This design was run with a modified .lib file in place of the original IHP SG13G2 PDK's. Gate delays, capacitances and power were changed (see the excerpt below), so these are not the results of the original IHP SG13G2. The PDK's .lef, .gds and wire RC files are unchanged.

<file path="src/rtl/writeback_pkg.sv">
// Shared definitions for the writeback stage: bus widths, zero constants and ALU op codes.
// Load op codes are grouped so the stage can tell a memory load from an ALU result.
package writeback_pkg;

  localparam int REG_W  = 32;
  localparam int HILO_W = 64;
  localparam int ADDR_W = 5;
  localparam int WEN_W  = 4;
  localparam int OP_W   = 8;
  localparam int CNT_W  = 64;

  localparam logic [REG_W-1:0]  ZERO_WORD  = 32'h0000_0000;
  localparam logic [HILO_W-1:0] ZERO_DWORD = 64'h0000_0000_0000_0000;

  localparam logic [OP_W-1:0] ALU_NOP = 8'h00;
  localparam logic [OP_W-1:0] ALU_LB  = 8'h20;
  localparam logic [OP_W-1:0] ALU_LH  = 8'h21;
  localparam logic [OP_W-1:0] ALU_LWL = 8'h22;
  localparam logic [OP_W-1:0] ALU_LW  = 8'h23;
  localparam logic [OP_W-1:0] ALU_LBU = 8'h24;
  localparam logic [OP_W-1:0] ALU_LHU = 8'h25;
  localparam logic [OP_W-1:0] ALU_LWR = 8'h26;
  localparam logic [OP_W-1:0] ALU_SC  = 8'h38;

  function automatic logic is_load(input logic [OP_W-1:0] op);
    logic r;
    case (op)
      ALU_LB, ALU_LBU, ALU_LH, ALU_LHU,
      ALU_LW, ALU_LWL, ALU_LWR: r = 1'b1;
      default:                  r = 1'b0;
    endcase
    return r;
  endfunction

endpackage

</file>
<file path="src/rtl/writeback_load_align.sv">
// Combinational load alignment: extracts/extends the loaded bytes and produces the
// GPR byte-lane mask (partial for the unaligned LWL/LWR merges).
module load_align
  import writeback_pkg::*;
(
  input  logic [OP_W-1:0]  op,
  input  logic [1:0]       off,
  input  logic [REG_W-1:0] rdata,
  output logic [REG_W-1:0] data,
  output logic [WEN_W-1:0] mask
);

  logic [REG_W-1:0] shifted;
  logic [7:0]       byte_v;
  logic [15:0]      half_v;

  assign shifted = rdata >> {off, 3'b000};
  assign byte_v  = shifted[7:0];
  assign half_v  = off[1] ? rdata[31:16] : rdata[15:0];

  // Select the aligned load value and the lanes it may write
  always_comb begin
    data = ZERO_WORD;
    mask = 4'b1111;
    case (op)
      ALU_LB:  data = {{24{byte_v[7]}}, byte_v};
      ALU_LBU: data = {24'h00_0000, byte_v};
      ALU_LH:  data = {{16{half_v[15]}}, half_v};
      ALU_LHU: data = {16'h0000, half_v};
      ALU_LW:  data = rdata;
      ALU_LWL: begin
        data = rdata << {2'd3 - off, 3'b000};
        mask = 4'b1111 << (2'd3 - off);
      end
      ALU_LWR: begin
        data = shifted;
        mask = 4'b1111 >> off;
      end
      default: data = ZERO_WORD;
    endcase
  end

endmodule

</file>
<file path="src/rtl/writeback.sv">
// Writeback stage: zero-latency GPR write port plus HI/LO, LLbit, retire counter and
// last retired PC, with same-cycle bypass of HI/LO and LLbit writes.
module writeback
  import writeback_pkg::*;
(
  input  logic              clk,
  input  logic              rst,
  input  logic [REG_W-1:0]  wb_pc,
  input  logic [OP_W-1:0]   wb_aluop,
  input  logic [REG_W-1:0]  wb_alures,
  input  logic [REG_W-1:0]  wb_m_vaddr,
  input  logic [REG_W-1:0]  wb_m_rdata,
  input  logic [WEN_W-1:0]  wb_wreg,
  input  logic [ADDR_W-1:0] wb_wraddr,
  input  logic              wb_hilo_wen,
  input  logic [HILO_W-1:0] wb_hilo,
  input  logic              wb_llb_wen,
  input  logic              wb_llbit,
  input  logic              llb_clr,
  output logic [WEN_W-1:0]  rf_wen,
  output logic [ADDR_W-1:0] rf_waddr,
  output logic [REG_W-1:0]  rf_wdata,
  output logic [REG_W-1:0]  hi,
  output logic [REG_W-1:0]  lo,
  output logic              llbit,
  output logic [CNT_W-1:0]  retire_cnt,
  output logic [REG_W-1:0]  last_pc
);

  logic [REG_W-1:0] hi_r;
  logic [REG_W-1:0] lo_r;
  logic             llbit_r;
  logic [CNT_W-1:0] retire_cnt_r;
  logic [REG_W-1:0] last_pc_r;
  logic [REG_W-1:0] la_data;
  logic [WEN_W-1:0] la_mask;
  logic             retire;
  logic             unused_vaddr;

  assign unused_vaddr = ^wb_m_vaddr[REG_W-1:2];
  assign retire       = (wb_aluop != ALU_NOP);

  load_align u_load_align (
    .op    (wb_aluop),
    .off   (wb_m_vaddr[1:0]),
    .rdata (wb_m_rdata),
    .data  (la_data),
    .mask  (la_mask)
  );

  assign rf_waddr = wb_wraddr;
  assign rf_wen   = wb_wreg & la_mask;

  // Loads write the aligned memory word; everything else (including SC) the ALU result
  always_comb begin
    if (is_load(wb_aluop)) begin
      rf_wdata = la_data;
    end else begin
      rf_wdata = wb_alures;
    end
  end

  // Architectural state outputs read as reset values while rst is held
  always_comb begin
    if (rst) begin
      hi    = ZERO_WORD;
      lo    = ZERO_WORD;
      llbit = 1'b0;
    end else begin
      if (wb_hilo_wen) begin
        hi = wb_hilo[63:32];
        lo = wb_hilo[31:0];
      end else begin
        hi = hi_r;
        lo = lo_r;
      end
      if (llb_clr) begin
        llbit = 1'b0;
      end else if (wb_llb_wen) begin
        llbit = wb_llbit;
      end else begin
        llbit = llbit_r;
      end
    end
  end

  assign retire_cnt = retire_cnt_r;
  assign last_pc    = last_pc_r;

  // HI/LO, LLbit, retire counter and last PC state
  always_ff @(posedge clk or posedge rst) begin
    if (rst) begin
      hi_r         <= ZERO_WORD;
      lo_r         <= ZERO_WORD;
      llbit_r      <= 1'b0;
      retire_cnt_r <= ZERO_DWORD;
      last_pc_r    <= ZERO_WORD;
    end else begin
      if (wb_hilo_wen) begin
        hi_r <= wb_hilo[63:32];
        lo_r <= wb_hilo[31:0];
      end
      if (llb_clr) begin
        llbit_r <= 1'b0;
      end else if (wb_llb_wen) begin
        llbit_r <= wb_llbit;
      end
      if (retire) begin
        retire_cnt_r <= retire_cnt_r + 64'd1;
        last_pc_r    <= wb_pc;
      end
    end
  end

endmodule

</file>
<file path="config.mk">
export PLATFORM = ihp-sg13g2
export DESIGN_NAME = writeback
export DESIGN_NICKNAME = d
export VERILOG_FILES = /design/src/rtl/writeback_pkg.sv /design/src/rtl/writeback_load_align.sv /design/src/rtl/writeback.sv
export SDC_FILE = /design/constraint.sdc
export NUM_CORES = 1
export LEC_CHECK = 0
export ABC_AREA = 1
export BUFFER_PORTS_ARGS = -buffer_cell sg13g2_buf_4
export CAP_MARGIN = 20
export CORE_MARGIN = 20
export CORE_UTILIZATION = 42
export CTS_CLUSTER_SIZE = 4
export DETAILED_ROUTE_END_ITERATION = 10
export LIB_FILES = /design/modified/sg13g2_stdcell_typ_1p20V_25C.lib
export PLACE_DENSITY = 0.81
export SLEW_MARGIN = 40
export SYNTH_ARGS = -nofsm -noshare
export SYNTH_HDL_FRONTEND = slang
export SYNTH_HIERARCHICAL = 1
export SYNTH_SLANG_ARGS = --single-unit
</file>
<file path="constraint.sdc">
create_clock -name clk -period 8.1 [get_ports clk]
set_input_delay 0.405 -clock clk [delete_from_list [all_inputs] [get_ports clk]]
set_output_delay 0.405 -clock clk [all_outputs]
set_load 0.02 [all_outputs]
</file>
<file path="ihp-sg13g2_excerpts/config.mk">
# Excerpt of ihp-sg13g2/config.mk
# The design's config.mk overrides what is set with ?=.
export DONT_USE_CELLS += \
sg13g2_lgcp_1 \
sg13g2_sighold \
sg13g2_slgcp_1 \
sg13g2_dfrbp_2
export CORE_MARGIN ?= 17.5
export PLACE_DENSITY ?= 0.65
export MIN_ROUTING_LAYER    ?= Metal2
export MAX_ROUTING_LAYER    ?= Metal5
</file>
<file path="ihp-sg13g2_excerpts/tech.lef">
# Excerpt of ihp-sg13g2/lef/sg13g2_tech.lef
LAYER Metal2
  TYPE ROUTING ;
  DIRECTION VERTICAL ;
  PITCH 0.48 ;
  WIDTH 0.20 ;
END Metal2
LAYER Metal3
  TYPE ROUTING ;
  DIRECTION HORIZONTAL ;
  PITCH 0.42 ;
  WIDTH 0.20 ;
END Metal3
LAYER Metal4
  TYPE ROUTING ;
  DIRECTION VERTICAL ;
  PITCH 0.48 ;
  WIDTH 0.20 ;
END Metal4
LAYER Metal5
  TYPE ROUTING ;
  DIRECTION HORIZONTAL ;
  PITCH 0.42 ;
  WIDTH 0.20 ;
END Metal5
# Excerpt of ihp-sg13g2/lef/sg13g2_stdcell.lef
SITE CoreSite
  CLASS CORE ;
  SIZE 0.48 BY 3.78 ;
END CoreSite
</file>
<file path="ihp-sg13g2_excerpts/setRC.tcl">
# Excerpt of ihp-sg13g2/setRC.tcl
# kohm/um and pF/um, for estimates until the routed wires are extracted.
set_layer_rc -layer Metal2 -resistance 2.53519E-03 -capacitance 1.69121E-04
set_layer_rc -layer Metal3 -resistance 1.54329E-03 -capacitance 1.82832E-04
set_layer_rc -layer Metal4 -resistance 6.31424E-04 -capacitance 1.66454E-04
set_layer_rc -layer Metal5 -resistance 6.84051E-04 -capacitance 8.57431E-05
set_wire_rc -signal -resistance 2.07259E-03 -capacitance 1.73072E-04
set_wire_rc -clock -resistance 2.48603E-03 -capacitance 1.44812E-04
</file>
<file path="ihp-sg13g2_excerpts/modified/cells.lib">
/* modified .lib (not the original values) */
/* An excerpt, not the whole library; the values are the modified ones that the flow read. It holds,
   for a selection of cell families, the type with the most instances after synthesis (run 1). Some
   cells of the worst setup path after synthesis (run 1) are included. Some of that path's arcs have
   their delay table, with only the index points near the path's slews and loads. Further tables are
   examples, with their first few index points only. Other cells, attributes and tables are omitted.
   */
/* /design/modified/sg13g2_stdcell_typ_1p20V_25C.lib (modified) */
library (sg13g2_stdcell_typ_1p20V_25C) {
  delay_model : table_lookup;
  capacitive_load_unit (1,pf);
  leakage_power_unit : "1pW";
  time_unit : "1ns";
  voltage_unit : "1V";
  nom_voltage : 1.2;
  power_lut_template (POWER_7x7ds1) {
    variable_1 : input_transition_time;
    variable_2 : total_output_net_capacitance;
  }
  lu_table_template (TIMING_DELAY_7x7ds1) {
    variable_1 : input_net_transition;
    variable_2 : total_output_net_capacitance;
  }
  power_lut_template (passive_POWER_7x1ds1) {
    variable_1 : input_transition_time;
  }
  cell (sg13g2_a21o_1) {
    area : 12.7008;
    cell_leakage_power : 128.22;
    pin (X) {
      direction : "output";
      function : "((A1*A2)+B1)";
      max_capacitance : 0.3;
      timing () {
        related_pin : "A1";
        timing_sense : positive_unate;
        timing_type : combinational;
        cell_rise (TIMING_DELAY_7x7ds1) {
          index_1 ("0.0186, 0.0966");
          index_2 ("0.001, 0.0234");
          values ( \
            "0.0848071, 0.159033", \
            "0.122475, 0.196832" \
          );
        }
      }
    }
    pin (A1) {
      direction : "input";
      capacitance : 0.00317957;
    }
    pin (A2) {
      direction : "input";
      capacitance : 0.00328459;
    }
    pin (B1) {
      direction : "input";
      capacitance : 0.00307901;
    }
  }
  cell (sg13g2_buf_1) {
    area : 7.2576;
    cell_leakage_power : 69.4997;
    pin (X) {
      direction : "output";
      function : "A";
      max_capacitance : 0.3;
      timing () {
        related_pin : "A";
        timing_sense : positive_unate;
        timing_type : combinational;
        cell_rise (TIMING_DELAY_7x7ds1) {
          index_1 ("0.0186, 0.0966, 0.174");
          index_2 ("0.18, 0.3");
          values ( \
            "0.633901, 1.01737", \
            "0.672952, 1.05679", \
            "0.697943, 1.08131" \
          );
        }
      }
    }
    pin (A) {
      direction : "input";
      capacitance : 0.00181071;
    }
  }
  cell (sg13g2_dfrbpq_1) {
    area : 48.9888;
    cell_leakage_power : 347.151;
    pin (Q) {
      direction : "output";
      function : "IQ";
      max_capacitance : 0.3;
      timing () {
        related_pin : "CLK";
        timing_sense : non_unate;
        timing_type : rising_edge;
        cell_rise (TIMING_DELAY_7x7ds1) {
          index_1 ("0.0186, 0.0966, 0.174");
          index_2 ("0.001, 0.0234, 0.039");
          values ( \
            "0.167254, 0.237065, 0.283413", \
            "0.207455, 0.277881, 0.324353", \
            "0.234921, 0.305218, 0.351678" \
          );
        }
      }
    }
    pin (CLK) {
      direction : "input";
      capacitance : 0.00238192;
      internal_power () {
        rise_power (passive_POWER_7x1ds1) {
          index_1 ("0.0186, 0.0966");
          values ( \
            "0.00961072, 0.00927463" \
          );
        }
      }
    }
    pin (D) {
      direction : "input";
      capacitance : 0.00122087;
    }
    pin (RESET_B) {
      direction : "input";
      capacitance : 0.00437453;
    }
    ff (IQ,IQN) {
      clear : "RESET_B'";
      clocked_on : "CLK";
      next_state : "D";
    }
  }
  cell (sg13g2_inv_1) {
    area : 5.4432;
    cell_leakage_power : 53.5527;
    pin (Y) {
      direction : "output";
      function : "!(A)";
      max_capacitance : 0.3;
      timing () {
        related_pin : "A";
        timing_sense : negative_unate;
        timing_type : combinational;
        cell_rise (TIMING_DELAY_7x7ds1) {
          index_1 ("0.0186, 0.0966, 0.174, 0.3294");
          index_2 ("0.001, 0.0234");
          values ( \
            "0.0168631, 0.0696155", \
            "0.0326634, 0.104451", \
            "0.0405566, 0.132045", \
            "0.050389, 0.174731" \
          );
        }
      }
    }
    pin (A) {
      direction : "input";
      capacitance : 0.00252336;
    }
  }
  cell (sg13g2_mux2_1) {
    area : 18.144;
    cell_leakage_power : 224.168;
    pin (X) {
      direction : "output";
      function : "(!S*A0)+(S*A1)";
      max_capacitance : 0.3;
      timing () {
        related_pin : "A0";
        timing_sense : positive_unate;
        timing_type : combinational;
        cell_rise (TIMING_DELAY_7x7ds1) {
          index_1 ("0.0186, 0.0966, 0.174");
          index_2 ("0.001, 0.0234");
          values ( \
            "0.0863164, 0.163473", \
            "0.125117, 0.202637", \
            "0.151521, 0.230016" \
          );
        }
      }
      internal_power () {
        related_pin : "S";
        rise_power (POWER_7x7ds1) {
          index_1 ("0.0186, 0.0966, 0.174");
          index_2 ("0.001, 0.0234");
          values ( \
            "0.012889, 0.0134295", \
            "0.0127593, 0.0132724", \
            "0.012715, 0.0131275" \
          );
        }
      }
    }
    pin (A0) {
      direction : "input";
      capacitance : 0.00328105;
    }
    pin (A1) {
      direction : "input";
      capacitance : 0.00340384;
    }
    pin (S) {
      direction : "input";
      capacitance : 0.00595937;
    }
  }
  cell (sg13g2_nand2_1) {
    area : 7.2576;
    cell_leakage_power : 96.6823;
    pin (Y) {
      direction : "output";
      function : "!(A*B)";
      max_capacitance : 0.3;
      timing () {
        related_pin : "B";
        timing_sense : negative_unate;
        timing_type : combinational;
        cell_fall (TIMING_DELAY_7x7ds1) {
          index_1 ("1.263, 2.5074");
          index_2 ("0.001, 0.0234, 0.039");
          values ( \
            "0.115053, 0.338312, 0.432007", \
            "0.153661, 0.461161, 0.593633" \
          );
        }
      }
      internal_power () {
        related_pin : "B";
        rise_power (POWER_7x7ds1) {
          index_1 ("0.0186, 0.0966, 0.174");
          index_2 ("0.001, 0.0234, 0.039");
          values ( \
            "0.00239769, 0.00257904, 0.0025487", \
            "0.00221017, 0.00241171, 0.0024181", \
            "0.00235317, 0.00233591, 0.00238152" \
          );
        }
      }
    }
    pin (A) {
      direction : "input";
      capacitance : 0.00285707;
    }
    pin (B) {
      direction : "input";
      capacitance : 0.00294834;
    }
  }
  cell (sg13g2_nor2_1) {
    area : 7.2576;
    cell_leakage_power : 64.6803;
    pin (Y) {
      direction : "output";
      function : "!(A+B)";
      max_capacitance : 0.3;
      timing () {
        related_pin : "A";
        timing_sense : negative_unate;
        timing_type : combinational;
        cell_rise (TIMING_DELAY_7x7ds1) {
          index_1 ("0.0186, 0.0966, 0.174");
          index_2 ("0.001, 0.0234, 0.039");
          values ( \
            "0.0486596, 0.200584, 0.304727", \
            "0.0761083, 0.236686, 0.34118", \
            "0.0910229, 0.268187, 0.374014" \
          );
        }
      }
    }
    pin (A) {
      direction : "input";
      capacitance : 0.00285824;
    }
    pin (B) {
      direction : "input";
      capacitance : 0.00274392;
    }
  }
  cell (sg13g2_o21ai_1) {
    area : 9.072;
    cell_leakage_power : 143.103;
    pin (Y) {
      direction : "output";
      function : "!((A1+A2)*B1)";
      max_capacitance : 0.3;
      timing () {
        related_pin : "A1";
        timing_sense : negative_unate;
        timing_type : combinational;
        cell_rise (TIMING_DELAY_7x7ds1) {
          index_1 ("0.0186, 0.0966, 0.174");
          index_2 ("0.001, 0.0234, 0.039");
          values ( \
            "0.0568153, 0.190083, 0.281336", \
            "0.0810461, 0.217627, 0.309121", \
            "0.0968014, 0.2412, 0.333029" \
          );
        }
      }
    }
    pin (A1) {
      direction : "input";
      capacitance : 0.00370871;
    }
    pin (A2) {
      direction : "input";
      capacitance : 0.00367466;
    }
    pin (B1) {
      direction : "input";
      capacitance : 0.00353059;
    }
  }
  cell (sg13g2_xnor2_1) {
    area : 14.5152;
    cell_leakage_power : 128.546;
    pin (Y) {
      direction : "output";
      function : "!(A^B)";
      max_capacitance : 0.3;
      timing () {
        related_pin : "A";
        timing_sense : non_unate;
        timing_type : combinational;
        cell_rise (TIMING_DELAY_7x7ds1) {
          index_1 ("0.0186, 0.0966");
          index_2 ("0.001, 0.0234, 0.039");
          values ( \
            "0.0636434, 0.218106, 0.323326", \
            "0.0958672, 0.255742, 0.361388" \
          );
        }
      }
    }
    pin (A) {
      direction : "input";
      capacitance : 0.00601532;
    }
    pin (B) {
      direction : "input";
      capacitance : 0.00544449;
    }
  }
}
</file>
# results with the modified .lib
# Word-level counts from Yosys, hierarchy flattened
# Cells that the tools add are included.
[classes]
addsub = 2
mul = 0
n_div = 0
magnitude_cmp = 0
eq_ne = 7
shifts = 4
mux = 12
bitwise = 1
n_reduce_logical = 2
[ops]
columns = ["operator", "n"]
rows = [
  ["one-hot mux 32 bit (7 select lines)", 1],
  ["two-way mux 32 bit", 5],
  ["adder 64 x 1 -> 64 bit, second input constant", 1],
  ["equality test 8 x 6 -> 1 bit, second input constant", 7],
  ["left shift 32 x 5 -> 32 bit", 1],
  ["right shift 32 x 5 -> 32 bit", 1],
  ["two-way mux 16 bit", 1],
  ["one-hot mux 4 bit (2 select lines)", 1],
  ["nonzero test 8 bit", 1],
  ["OR reduction 7 bit", 1],
  ["bitwise AND 4 bit", 1],
  ["two-way mux 1 bit", 4],
  ["left shift 4 x 2 -> 4 bit, first input constant", 1],
  ["right shift 4 x 2 -> 4 bit, first input constant", 1],
  ["subtractor 2 bit, first input constant", 1],
]
[word_totals]
regBits = 161
latchBits = 0
ram_bits = 0
rom_bits = 0
input_bits = 215
output_inout_bits = 202
word_cells = 33
mem_count = 0

# Logic depth before layout (Yosys ltp)
# Gate-level depths: netlist (run 1).
[logic_depth]
depth_word = 4
depth_mapped = 19
ltp_nobuf = 19

# Cells and area by module
# Netlist (run 1), hierarchy kept.
[by_module_without_submodules]
columns = ["mod", "n_inst", "cells_each", "area_per_inst_um2", "seq_area_each_um2"]
rows = [
  ["writeback", 1, 793, 14137.8, 7887.2],
  ["load_align", 1, 372, 2991.9, 0.0],
]

# Worst setup path after synthesis (run 1)
# OpenSTA, ideal clock, no wires.
[synth_path]
path_type = "input to output"
start = "in rst"
end = "out hi[22]"
arrival_ns = 3.167
t_required_ns = 7.695
setup_slack_ns = 4.528
stages = 4
path_buffers = 1
path_cell_list = "inv_1 -> buf_1 -> nand2_1 -> inv_1"
[synth_via]
elab_chain_len = 1
[synth_lines]
columns = ["item", "line", "source"]
rows = [
  ["start: declaration", "writeback.sv:7", "input logic rst,"],
  ["two-way mux 32 bit", "writeback.sv:65", "if (rst) begin"],
  ["end: declaration", "writeback.sv:23", "output logic [REG_W-1:0] hi,"],
]
# No other way between the ends.

# Worst setup path after layout (run 1)
[layout_path]
start = "in wb_hilo_wen"
end = "out lo[14]"
[layout_via]
elab_chain_len = 2
[layout_lines]
columns = ["item", "line", "source"]
rows = [
  ["start: declaration", "writeback.sv:15", "input logic wb_hilo_wen,"],
  ["two-way mux 32 bit", "writeback.sv:70", "if (wb_hilo_wen) begin"],
  ["two-way mux 32 bit", "writeback.sv:65", ""],
  ["end: declaration", "writeback.sv:24", "output logic [REG_W-1:0] lo,"],
]
# No other way between the ends.

# Use of the excerpt's cells after synthesis (run 1)
[synth_cells_by_type]
columns = ["cell_type", "n", "area_um2"]
rows = [
  ["nand2_1", 309, 2242.6],
  ["inv_1", 226, 1230.2],
  ["dfrbpq_1", 161, 7887.2],
  ["mux2_1", 131, 2376.9],
  ["o21ai_1", 57, 517.1],
  ["buf_1", 35, 254.0],
  ["xnor2_1", 31, 450.0],
  ["nor2_1", 13, 94.3],
  ["a21o_1", 4, 50.8],
  ["other types (18)", 198, 2026.7],
  ["all cells", 1165, 17129.8],
]

# Slew, load and delay along the worst setup path after synthesis (run 1)
# OpenSTA, ideal clock, no wires.
[synth_path_start]
path_type = "input to output"
port_arrival_ns = 0.4050
[synth_arcs]
columns = ["cell_type", "arc", "edge_in_out", "input_slew_ns", "fanout", "load_cap_pF", "arc_delay_ns"]
rows = [
  ["inv_1", "A -> Y", "fall -> rise", 0.0000, 3, 0.0055, 0.0228],
  ["buf_1", "A -> X", "rise -> rise", 0.0219, 170, 0.7333, 2.4036],
  ["nand2_1", "B -> Y", "rise -> fall", 3.4137, 1, 0.0025, 0.2061],
  ["inv_1", "A -> Y", "fall -> rise", 0.2227, 1, 0.0200, 0.1300],
]
[synth_capture]
arrival_ns = 3.1675
t_required_ns = 7.6950
setup_slack_ns = 4.5275

# results with the modified .lib
==> impl_metrics.tcl, run 1 <==
set metrics [dict create \
    grt-ovfl-total 0 \
    coreArea_um2 39600 \
    start_util_pct 43.2 \
    crit_arrival_ns 2.25 \
    io_pins 417 \
    layout-drive-gt1-share_pct 27.2 \
    synth_cells 1165 \
    avgViaCountPerCell 5.52 \
    grt_antenna_before_repair 0 \
    path_common_cell "buf_1" \
    vdd_drop_max_uv 3020 \
    antenna_left 0 \
    yosysSeqAreaShare_pct 46.0 \
    cts_buffers 49 \
    critical-path-top-delay-family "buffers and inverters" \
    port_buffers 376 \
    skew_ns 0.00620 \
    violations "fanout limit" \
    cts_tree "built" \
    slew_headroom_pct 81.1 \
    min_period_ns 2.65 \
    cts_sinks 161 \
    crit_chain "buf_4 -> buf_1 -> buf_1 -> buf_1 -> buf_1 -> buf_1 -> mux2_1 -> nand2_1 -> inv_1 -> buf_4" \
    crit_type "primary input to output pin" \
    ys_ff_latch 161 \
    rr_startpoint "retire_cnt[3]" \
    metal2_length_um 25200 \
    die_w_um 242 \
    wl_per_cell_um 28.4 \
    r2r-end "retire_cnt[41]" \
    root_buffer "buf_8" \
    gp_congestion 0.611 \
    final_cell_mix "376 x buf_4, 309 x nand2_1, 227 x inv_1" \
    drv_cap 0 \
    area_growth_syn_to_layout_pct 41.7 \
    yosysUniqueCellTypes 27 \
    p_per_area_nw_per_um2 81.5 \
    grt_pass1_vias 9258 \
    period_share_pct 32.7 \
    drv_slew 0 \
    grt_use_metal2_pct 26.3 \
    htree_levels 5 \
    dp_hpwl_um 38400 \
    syn_nets 1380 \
    power_w 0.00198 \
    critPathRequiredTime_ns 7.70 \
    hold_path.startpoint "llb_clr" \
    setup_violations 0 \
    multi_input_area_um2 7520 \
    grt_max_degree 17 \
    via_count 8983 \
    synth_compound_area_share_pct 3.42 \
    min_to "llbit_r" \
    register_area_um2 7890 \
    hold_viol 0 \
    whs_path_depth 3 \
    critPathMaxFanout 8 \
    postCtsSetupRepairBufs 0 \
    critPathBufInv 8 \
    dr_wl_metal3_um 19300 \
    synth_mux_area_share_pct 13.9 \
    grt.metal3_usage_pct 15.8 \
    worstHoldPathType "primary input to register" \
    grt-busiest-layer "Metal2" \
    r2r_slack_ns 6.63 \
    clk_latency_ns 0.40 \
    rows 52 \
    synthXorXnorAreaFrac_pct 3.56 \
    synth_top_area_share_pct 46.0 \
    dieArea_um2 58500 \
    synthesis.area_um2 17100 \
    totalWireLength_um 46200 \
    first_pass_iters 4 \
    dr_wl_metal4_um 1690 \
    setup-tns-final_ns 0 \
    nets 1843 \
    final.fill_count 1973 \
    synth_top_area_cell "dfrbpq_1" \
    max_stage_delay_ns 0.33 \
    crit_slowest_cell "buf_1" \
    max_freq_mhz 377 \
    num_tap_cells 0 \
    cts_resized 0 \
    tightest_slew_ns 0.475 \
    synth_comb_area_leader "simple AND/OR/NAND/NOR gates" \
    drc_errors 0 \
    syn_avg_cell_area_um2 14.7 \
    end_kind "output pin" \
    diodes 0 \
    yosys_warnings 4 \
    die_height_um 242 \
    drv_fanout 1 \
    synth-simple-area-share_pct 23.0 \
    cts_hold_buf 0 \
    final_common_cell "buf_4" \
    cts.clk_slew.worst_paths_ns 0.03 \
    grt_pass1_wl_um 68600 \
    synth_top_cells_by_area "dfrbpq_1 46%, mux2_1 14%, nand2_1 13%" \
    cp-start-kind "primary input" \
    cts_buffer_depth 3 \
    r2r.worst_path.cells 14 \
    status "complete, but fails checks" \
    rsz0062_at_grt "false" \
    drt-initial-drc-count 541 \
    leakagePower_nw 832 \
    grt_util_metal4_pct 0.433 \
    grt_usage_pct 10.3 \
]
how the worst max path moves through the flow:
stage / from / to / slack (ns) / cells after the start
5_1_grt: wb_hilo_wen / lo[14] / 5.30 / 10
2_1_floorplan: rst / hi[22] / 4.53 / 4
3_3_place_gp: rst / retire_cnt[63] / 5.33 / 11
4_1_cts: wb_hilo_wen / lo[14] / 5.44 / 10
3_5_place_dp: rst / retire_cnt[63] / 5.24 / 11
6_report: wb_hilo_wen / lo[14] / 5.45 / 10
metal layers:
metal   part of all wire, %  up-vias
Metal5                0.078        -
Metal4                  3.7        2
Metal3                   42      217
Metal2                   54     4089
Metal1                    -     4675
tightest hold or removal path, cell delays in order:
cell and delay [ns]:
buf_4 0.07, a21o_1 0.06, inv_1 0.03
cell usage after synthesis:
cell type and instances:
nand2b_2 1, nand3b_1 14, xnor2_1 31, nand4_1 28, o21ai_1 57, nand3_1 64, nand2_2 3, nor2_2 3
nor4_1 2, inv_4 1, nor3_2 1, nand2b_1 35, buf_8 3, inv_1 226, xor2_1 11, inv_2 8
buf_1 35, buf_2 8, nor2b_1 6, nor3_1 6, dfrbpq_1 161, a21o_1 4, buf_4 2, nor2_1 13
nand2_1 309, a21oi_1 2, mux2_1 131
area by class of cell:
class	count	area share [%]
Clock buffer	49	6.19
Multi-Input combinational cell	721	31.0
Clock inverter	1	0.0224
Sequential cell	161	32.5
Inverter	235	5.35
Timing Repair Buffer	460	25.0
power by group:
part           internal (W)  switching [W]
clock              0.000474       0.000240
sequential         0.000976      0.0000224
combinational      0.000140       0.000127
total               0.00159       0.000389
cells by family (layout without fill, tap and decap cells):
| kind of cell | Yosys count | after routing |
|---|---|---|
| AO/OA/AOI/OAI | 63 | 63 |
| XOR/XNOR | 42 | 42 |
| buffers and inverters | 283 | 745 |
| flip-flops | 161 | 161 |
| multiplexers | 131 | 131 |
| AND/OR/NAND/NOR | 485 | 485 |
flip-flops by register name, indices dropped and copies added, names as in the netlist:
name	cells
llbit_r	1
hi_r	32
last_pc	32
lo_r	32
retire_cnt	64
per-stage QoR:
stage / std cells / utilization, % / instance area (um2) / hold slack [ns] / setup WS [ns]
after global routing: 1627 / 61.3 / 24300 / 0.186 / 5.30
after global placement: 1577 / 57.5 / 22800 / 0.282 / 5.33
after detailed placement: 1577 / 57.5 / 22800 / 0.286 / 5.24
after floorplan: 1165 / - / 17100 / 0.325 / 4.53
after CTS: 1627 / 61.3 / 24300 / 0.189 / 5.44
final: 1627 / 61.3 / 24300 / 0.218 / 5.45
Power figures use the tool's default switching activity.
==> inputs of run 2 (changes only) <==
==> constraint.sdc (replaced) <==
create_clock -name clk -period 2.7 [get_ports clk]
set_input_delay 0.135 -clock clk [delete_from_list [all_inputs] [get_ports clk]]
set_output_delay 0.135 -clock clk [all_outputs]
set_load 0.02 [all_outputs]
# results with the modified .lib
==> run 2 against run 1 <==
Net effect: the flow still finishes with violations (fanout limit); via count increased by 11%; worst hold slack lost 0.17 ns; critical path depth grew 5; clock power increased to 3.1 times the previous value; global-route usage grew 1.7 points; clock-buffer cell count did not move; routed wire length rose by 18%; register-to-register slack worse by 5.5 ns; sequential cell count unchanged; critical path type unchanged; critical endpoint is now rf_wdata[25]; largest cell class unchanged.
==> impl_metrics.tcl, run 2 (same netlist as run 1, synthesis figures left out) <==
set metrics [dict create \
    final.fill_count 1827 \
    grt_max_degree 17 \
    final_util_pct 65.4 \
    register_area_um2 7890 \
    drt-initial-drc-count 693 \
    critPathMaxFanout 8 \
    drc_errors 0 \
    grt-ovfl-total 0 \
    rsz0062_at_grt "false" \
    critPathBufInv 5 \
    tightest_slew_ns 0.482 \
    end_kind "output pin" \
    dp_hpwl_um 39100 \
    cts.clk_slew.worst_paths_ns 0.04 \
    port_buffers 376 \
    dieArea_um2 58500 \
    crit_start "wb_m_vaddr[0]" \
    avgViaCountPerCell 5.77 \
    cts_buffer_depth 3 \
    cts_sinks 161 \
    grt_usage_pct 12.0 \
    crit_arrival_ns 1.73 \
    drv_cap 0 \
    cts_resized 0 \
    start_util_pct 43.2 \
    antenna_left 0 \
    cp_num_cells 15 \
    totalWireLength_um 54500 \
    min_period_ns 1.86 \
    grt_antenna_before_repair 0 \
    cp-start-kind "primary input" \
    cts_buffers 49 \
    die_height_um 242 \
    largest_reg_flops 64 \
    status "complete, but fails checks" \
    violations "fanout limit" \
    r2r-end "retire_cnt[53]" \
    cts_tree "built" \
    path_common_cell "nand2_1" \
    io_pins 417 \
    grt_pass1_wl_um 78500 \
    setup-tns-final_ns 0 \
    max_freq_mhz 536 \
    grt_pass1_vias 9786 \
    drv_fanout 1 \
    rows 52 \
    layout-drive-gt1-share_pct 26.0 \
    setup_violations 0 \
    max_stage_delay_ns 0.27 \
    critical-path-top-delay-family "buffers and inverters" \
    skew_ns 0.0107 \
    r2r_slack_ns 1.11 \
    final_cell_mix "376 x buf_4, 309 x nand2_1, 227 x inv_1" \
    area_growth_syn_to_layout_pct 51.2 \
    diodes 0 \
    clk_latency_ns 0.40 \
    multi_input_area_um2 7520 \
    vdd_drop_max_uv 9270 \
    period_share_pct 69.0 \
    hold_viol 0 \
    htree_levels 5 \
    p_per_area_nw_per_um2 236 \
    nets 1942 \
    drv_slew 0 \
    crit_chain "buf_4 -> buf_1 -> nand2_1 -> nand2_1 -> nand2_1 -> nand2_1 -> nand3_1 -> nand2_2 -> nand2b_2 -> buf_1 -> buf_1 -> nand2_1 -> nand2b_1 -> mux2_1 -> buf_4" \
    first_pass_iters 5 \
    coreArea_um2 39600 \
    rr_startpoint "retire_cnt[0]" \
    wl_per_cell_um 31.6 \
    crit_slowest_cell "nand3_1" \
    postCtsSetupRepairBufs 0 \
    r2r.worst_path.cells 10 \
    final_common_cell "buf_4" \
    whs_path_depth 2 \
    die_w_um 242 \
    worstHoldPathType "primary input to register" \
    crit_type "primary input to output pin" \
    slew_headroom_pct 80.8 \
    via_count 9951 \
    num_tap_cells 0 \
    critPathRequiredTime_ns 2.57 \
    crit_end "rf_wdata[25]" \
    root_buffer "buf_8" \
    leakagePower_nw 793 \
    gp_congestion 0.617 \
]
run 2: cell types whose count changed in the layout (fill, tap and decap cells not counted), sizes merged:
cell         change
buf              +1
dlygate4sd3     +98
run 2: worst reg2reg max path, stage by stage (launching register included):
cell and delay, ns:
dfrbpq_1 0.26, nand4_1 0.19, nor2_2 0.17, nand4_1 0.20, inv_2 0.06, nand4_1 0.13
inv_2 0.04, nand4_1 0.19, inv_2 0.09, nand4_1 0.09, nand2_1 0.03
run 2: repair_timing:
action / CTS / global route
hold endpoints to repair: 97 / 0
setup endpoints to repair: 0 / 0
hold buffers: 98 / 0
run 2: worst min-delay path by stage:
stage / startpoint / end / slack (ns)
6_report: wb_hilo_wen / hi_r[5] / 0.05
5_1_grt: wb_hilo_wen / hi_r[5] / 0.02
4_1_cts: wb_hilo_wen / hi_r[5] / 0.01
3_5_place_dp: wb_wraddr[2] / rf_waddr[2] / 0.27
3_3_place_gp: wb_wraddr[2] / rf_waddr[2] / 0.27
2_1_floorplan: llb_clr / llbit_r / 0.25
run 2: per-layer routing:
metal | GRT usage, % | routed length (um) | vias up
Metal5 | 0 | 78 | -
Metal4 | 0.904 | 3150 | 10
Metal2 | 32.4 | 30200 | 4670
Metal3 | 16.6 | 21100 | 392
Metal1 | - | - | 4879
run 2: cell type report:
class,count,area share (%)
repair buffers,559,29.7
inverters,235,5.02
clock inverters,1,0.0210
clock buffers,49,5.81
multi-input cells,721,29.0
flip-flops and latches,161,30.5
run 2: power by group:
| group | switching, W | internal [W] |
|---|---|---|
| clock network | 0.000764 | 0.00142 |
| registers | 0.0000789 | 0.00293 |
| logic | 0.000426 | 0.000484 |
run 2: metrics by stage:
stage               power [W]  setup WS [ns]  hold slack (ns)  instance area (um2)  cells
floorplan             0.00342          0.795            0.246                17100   1165
global placement      0.00379          0.912            0.270                22800   1578
detailed placement    0.00381          0.873            0.270                22800   1578
CTS                   0.00605          0.866           0.0112                25900   1726
global route          0.00630          0.687           0.0196                25900   1726
finish                0.00610          0.836           0.0527                25900   1726
==> inputs of run 3 (changes only) <==
--- a/config.mk
+++ b/config.mk
@@ -5,7 +5,7 @@
 export SDC_FILE = /design/constraint.sdc
 export NUM_CORES = 1
 export LEC_CHECK = 0
-export ABC_AREA = 1
+export ABC_AREA = 0
 export BUFFER_PORTS_ARGS = -buffer_cell sg13g2_buf_4
 export CAP_MARGIN = 20
 export CORE_MARGIN = 20
@@ -13,7 +13,7 @@
 export CTS_CLUSTER_SIZE = 4
 export DETAILED_ROUTE_END_ITERATION = 10
 export LIB_FILES = /design/modified/sg13g2_stdcell_typ_1p20V_25C.lib
-export PLACE_DENSITY = 0.81
+export PLACE_DENSITY = 0.82
 export SLEW_MARGIN = 40
 export SYNTH_ARGS = -nofsm -noshare
 export SYNTH_HDL_FRONTEND = slang
==> constraint.sdc (replaced) <==
create_clock -name clk -period 1.85 [get_ports clk]
set_input_delay 0.0925 -clock clk [delete_from_list [all_inputs] [get_ports clk]]
set_output_delay 0.0925 -clock clk [all_outputs]
set_load 0.02 [all_outputs]
# results with the modified .lib
==> run 3 against run 2 <==
Net effect: the flow still finishes with violations (fanout limit); die area decreased by 3.6%; routed wire length shrank 3.9%; sequential cell count did not move; clock-buffer cell count did not move; cell count is 16% lower; critical endpoint is now rf_wdata[24]; design area decreased by 2.7%; largest power group unchanged.
==> impl_metrics.tcl, run 3 <==
set metrics [dict create \
    crit_arrival_ns 1.66 \
    nets 1668 \
    metal2_length_um 28500 \
    largest_reg_flops 64 \
    gp_congestion 0.606 \
    area_growth_syn_to_layout_pct 53.7 \
    io_pins 417 \
    vdd_drop_max_uv 10500 \
    synth_top_area_share_pct 48.1 \
    setup_violations 0 \
    clk_latency_ns 0.40 \
    leakagePower_nw 755 \
    synthesis.area_um2 16400 \
    worstHoldPathType "primary input to asynchronous set/reset pin" \
    final.fill_count 1590 \
    wl_per_cell_um 36.1 \
    synth_commonest_cells "161 x dfrbpq_1, 155 x mux2_1, 78 x and2_1" \
    antenna_left 0 \
    dieArea_um2 56400 \
    synth-simple-area-share_pct 17.7 \
    drv_cap 0 \
    yosys_warnings 4 \
    critPathRequiredTime_ns 1.76 \
    grt_usage_pct 11.9 \
    coreArea_um2 38000 \
    finish.instance_area_um2 25200 \
    yosysSeqAreaShare_pct 48.1 \
    cp-start-kind "primary input" \
    p_per_area_nw_per_um2 354 \
    layout-drive-gt1-share_pct 31.6 \
    num_tap_cells 0 \
    yosysUniqueCellTypes 33 \
    end_kind "output pin" \
    crit_slowest_cell "nor2b_1" \
    via_count 9173 \
    synth_ff_type "dfrbpq_1" \
    crit_chain "buf_4 -> buf_1 -> nor2b_1 -> nand2_1 -> o21ai_1 -> buf_1 -> a221oi_1 -> inv_1 -> mux2_1 -> buf_4" \
    critPathBufInv 5 \
    avgViaCountPerCell 6.32 \
    synth_top_area_cell "dfrbpq_1" \
    die_w_um 238 \
    cts_buffers 49 \
    totalWireLength_um 52400 \
    crit_type "primary input to output pin" \
    placed_area_um2 22000 \
    cts.clk_slew.worst_paths_ns 0.03 \
    die_height_um 238 \
    synthXorXnorAreaFrac_pct 5.67 \
    status "complete, but fails checks" \
    htree_levels 5 \
    max_stage_delay_ns 0.35 \
    first_pass_iters 5 \
    critPathMaxFanout 8 \
    grt_pass1_vias 9331 \
    drv_slew 0 \
    diodes 0 \
    synth_cells 878 \
    rows 51 \
    dr_wl_metal3_um 21800 \
    min_period_ns 1.76 \
    period_share_pct 94.9 \
    violations "fanout limit" \
    final_cell_mix "376 x buf_4, 161 x dfrbpq_1, 155 x mux2_1" \
    cts_sinks 161 \
    dr_wl_metal4_um 2090 \
    drc_errors 0 \
    whs_ns 0.162 \
    synth_top_cells_by_area "dfrbpq_1 48%, mux2_1 17%, and2_1 4.3%" \
    ys_ff_latch 161 \
    synth_compound_area_share_pct 6.29 \
    register_area_um2 7890 \
    cts_buffer_depth 3 \
    port_buffers 376 \
    critical-path-top-delay-family "buffers and inverters" \
    drt-initial-drc-count 575 \
    synth_mux_area_share_pct 17.2 \
    synth_comb_area_leader "simple AND/OR/NAND/NOR gates" \
    final_common_cell "buf_4" \
    hold_viol 0 \
    syn_avg_cell_area_um2 18.7 \
    cts_tree "built" \
    synth_most_common_cell "dfrbpq_1" \
    grt_pass1_wl_um 75400 \
    grt_max_degree 17 \
    multi_input_area_um2 7680 \
    setup-tns-final_ns 0 \
    syn_nets 1093 \
    root_buffer "buf_8" \
    rsz0062_at_grt "false" \
    tightest_slew_ns 0.502 \
    start_util_pct 43.1 \
    max_freq_mhz 569 \
    placedCellCount 1295 \
    skew_ns 0.00830 \
    slew_headroom_pct 80.0 \
    grt-ovfl-total 0 \
    drv_fanout 1 \
    grt_antenna_before_repair 0 \
    dp_hpwl_um 37300 \
    finalNonFillerCells 1452 \
]
[run 3: cell type report]
cell class,count,share of cell area [%]
inverters,26,0.562
repair buffers,593,31.7
multi-input cells,622,30.5
clock inverters,1,0.0216
clock buffers,49,5.97
flip-flops and latches,161,31.3
[run 3: worst reg2reg max path, delay by kind of cell (launching register included)]
family,cells,stage delay [ns]
buf+inv,2,0.31
simple gates,4,0.74
flops,1,0.29
xor+xnor,1,0.21
[run 3: final timing paths]
path	from	endpoint	slack (ns)	cells after the start
max reg2reg	retire_cnt[8]	retire_cnt[34]	0.13	7
min reg2reg	retire_cnt[63]	retire_cnt[63]	0.32	1
min in group clk	wb_hilo_wen	lo_r[11]	0.16	3
max	wb_aluop[2]	rf_wdata[24]	0.09	10
min	rst	lo_r[11]	0.16	3
max in group asynchronous	rst	last_pc[26]	1.01	5
[run 3: per-layer routing]
| layer | vias to the layer above | part of all wire (%) | track usage [%] |
|---|---|---|---|
| Metal1 | 4372 | - | - |
| Metal2 | 4445 | 54 | 31.4 |
| Metal3 | 354 | 42 | 17.5 |
| Metal4 | 2 | 4.0 | 0.319 |
| Metal5 | - | 0.063 | 0 |
[run 3: report_power, final]
group | internal, W | switching (W)
Sequential | 0.00427 | 0.000108
Combinational | 0.000757 | 0.000628
Clock | 0.00207 | 0.00108
[run 3: cell families after synthesis]
logic type / count (synthesis)
muxes: 155
xor gates and xnor gates: 64
and+or+nand+nor: 309
buffers and inverters: 95
DFF: 161
AOI/OAI and AO/OA: 94
[run 3: what timing repair did]
item / in CTS / in global routing
setup buffers: 0 / 6
endpoints found under the setup margin: 0 / 14
resized for setup: 0 / 1
endpoints found under the hold margin: 97 / 0
hold buffers: 101 / 0
[run 3: stage by stage]
stage               total power (W)  util [%]  worst slack [ns]
global route                0.00917      66.3            0.0179
global placement            0.00559      57.8             0.199
finish                      0.00892      66.3            0.0938
CTS                         0.00885      66.1             0.123
floorplan                   0.00506         -           0.00617
detailed placement          0.00563      57.8             0.123
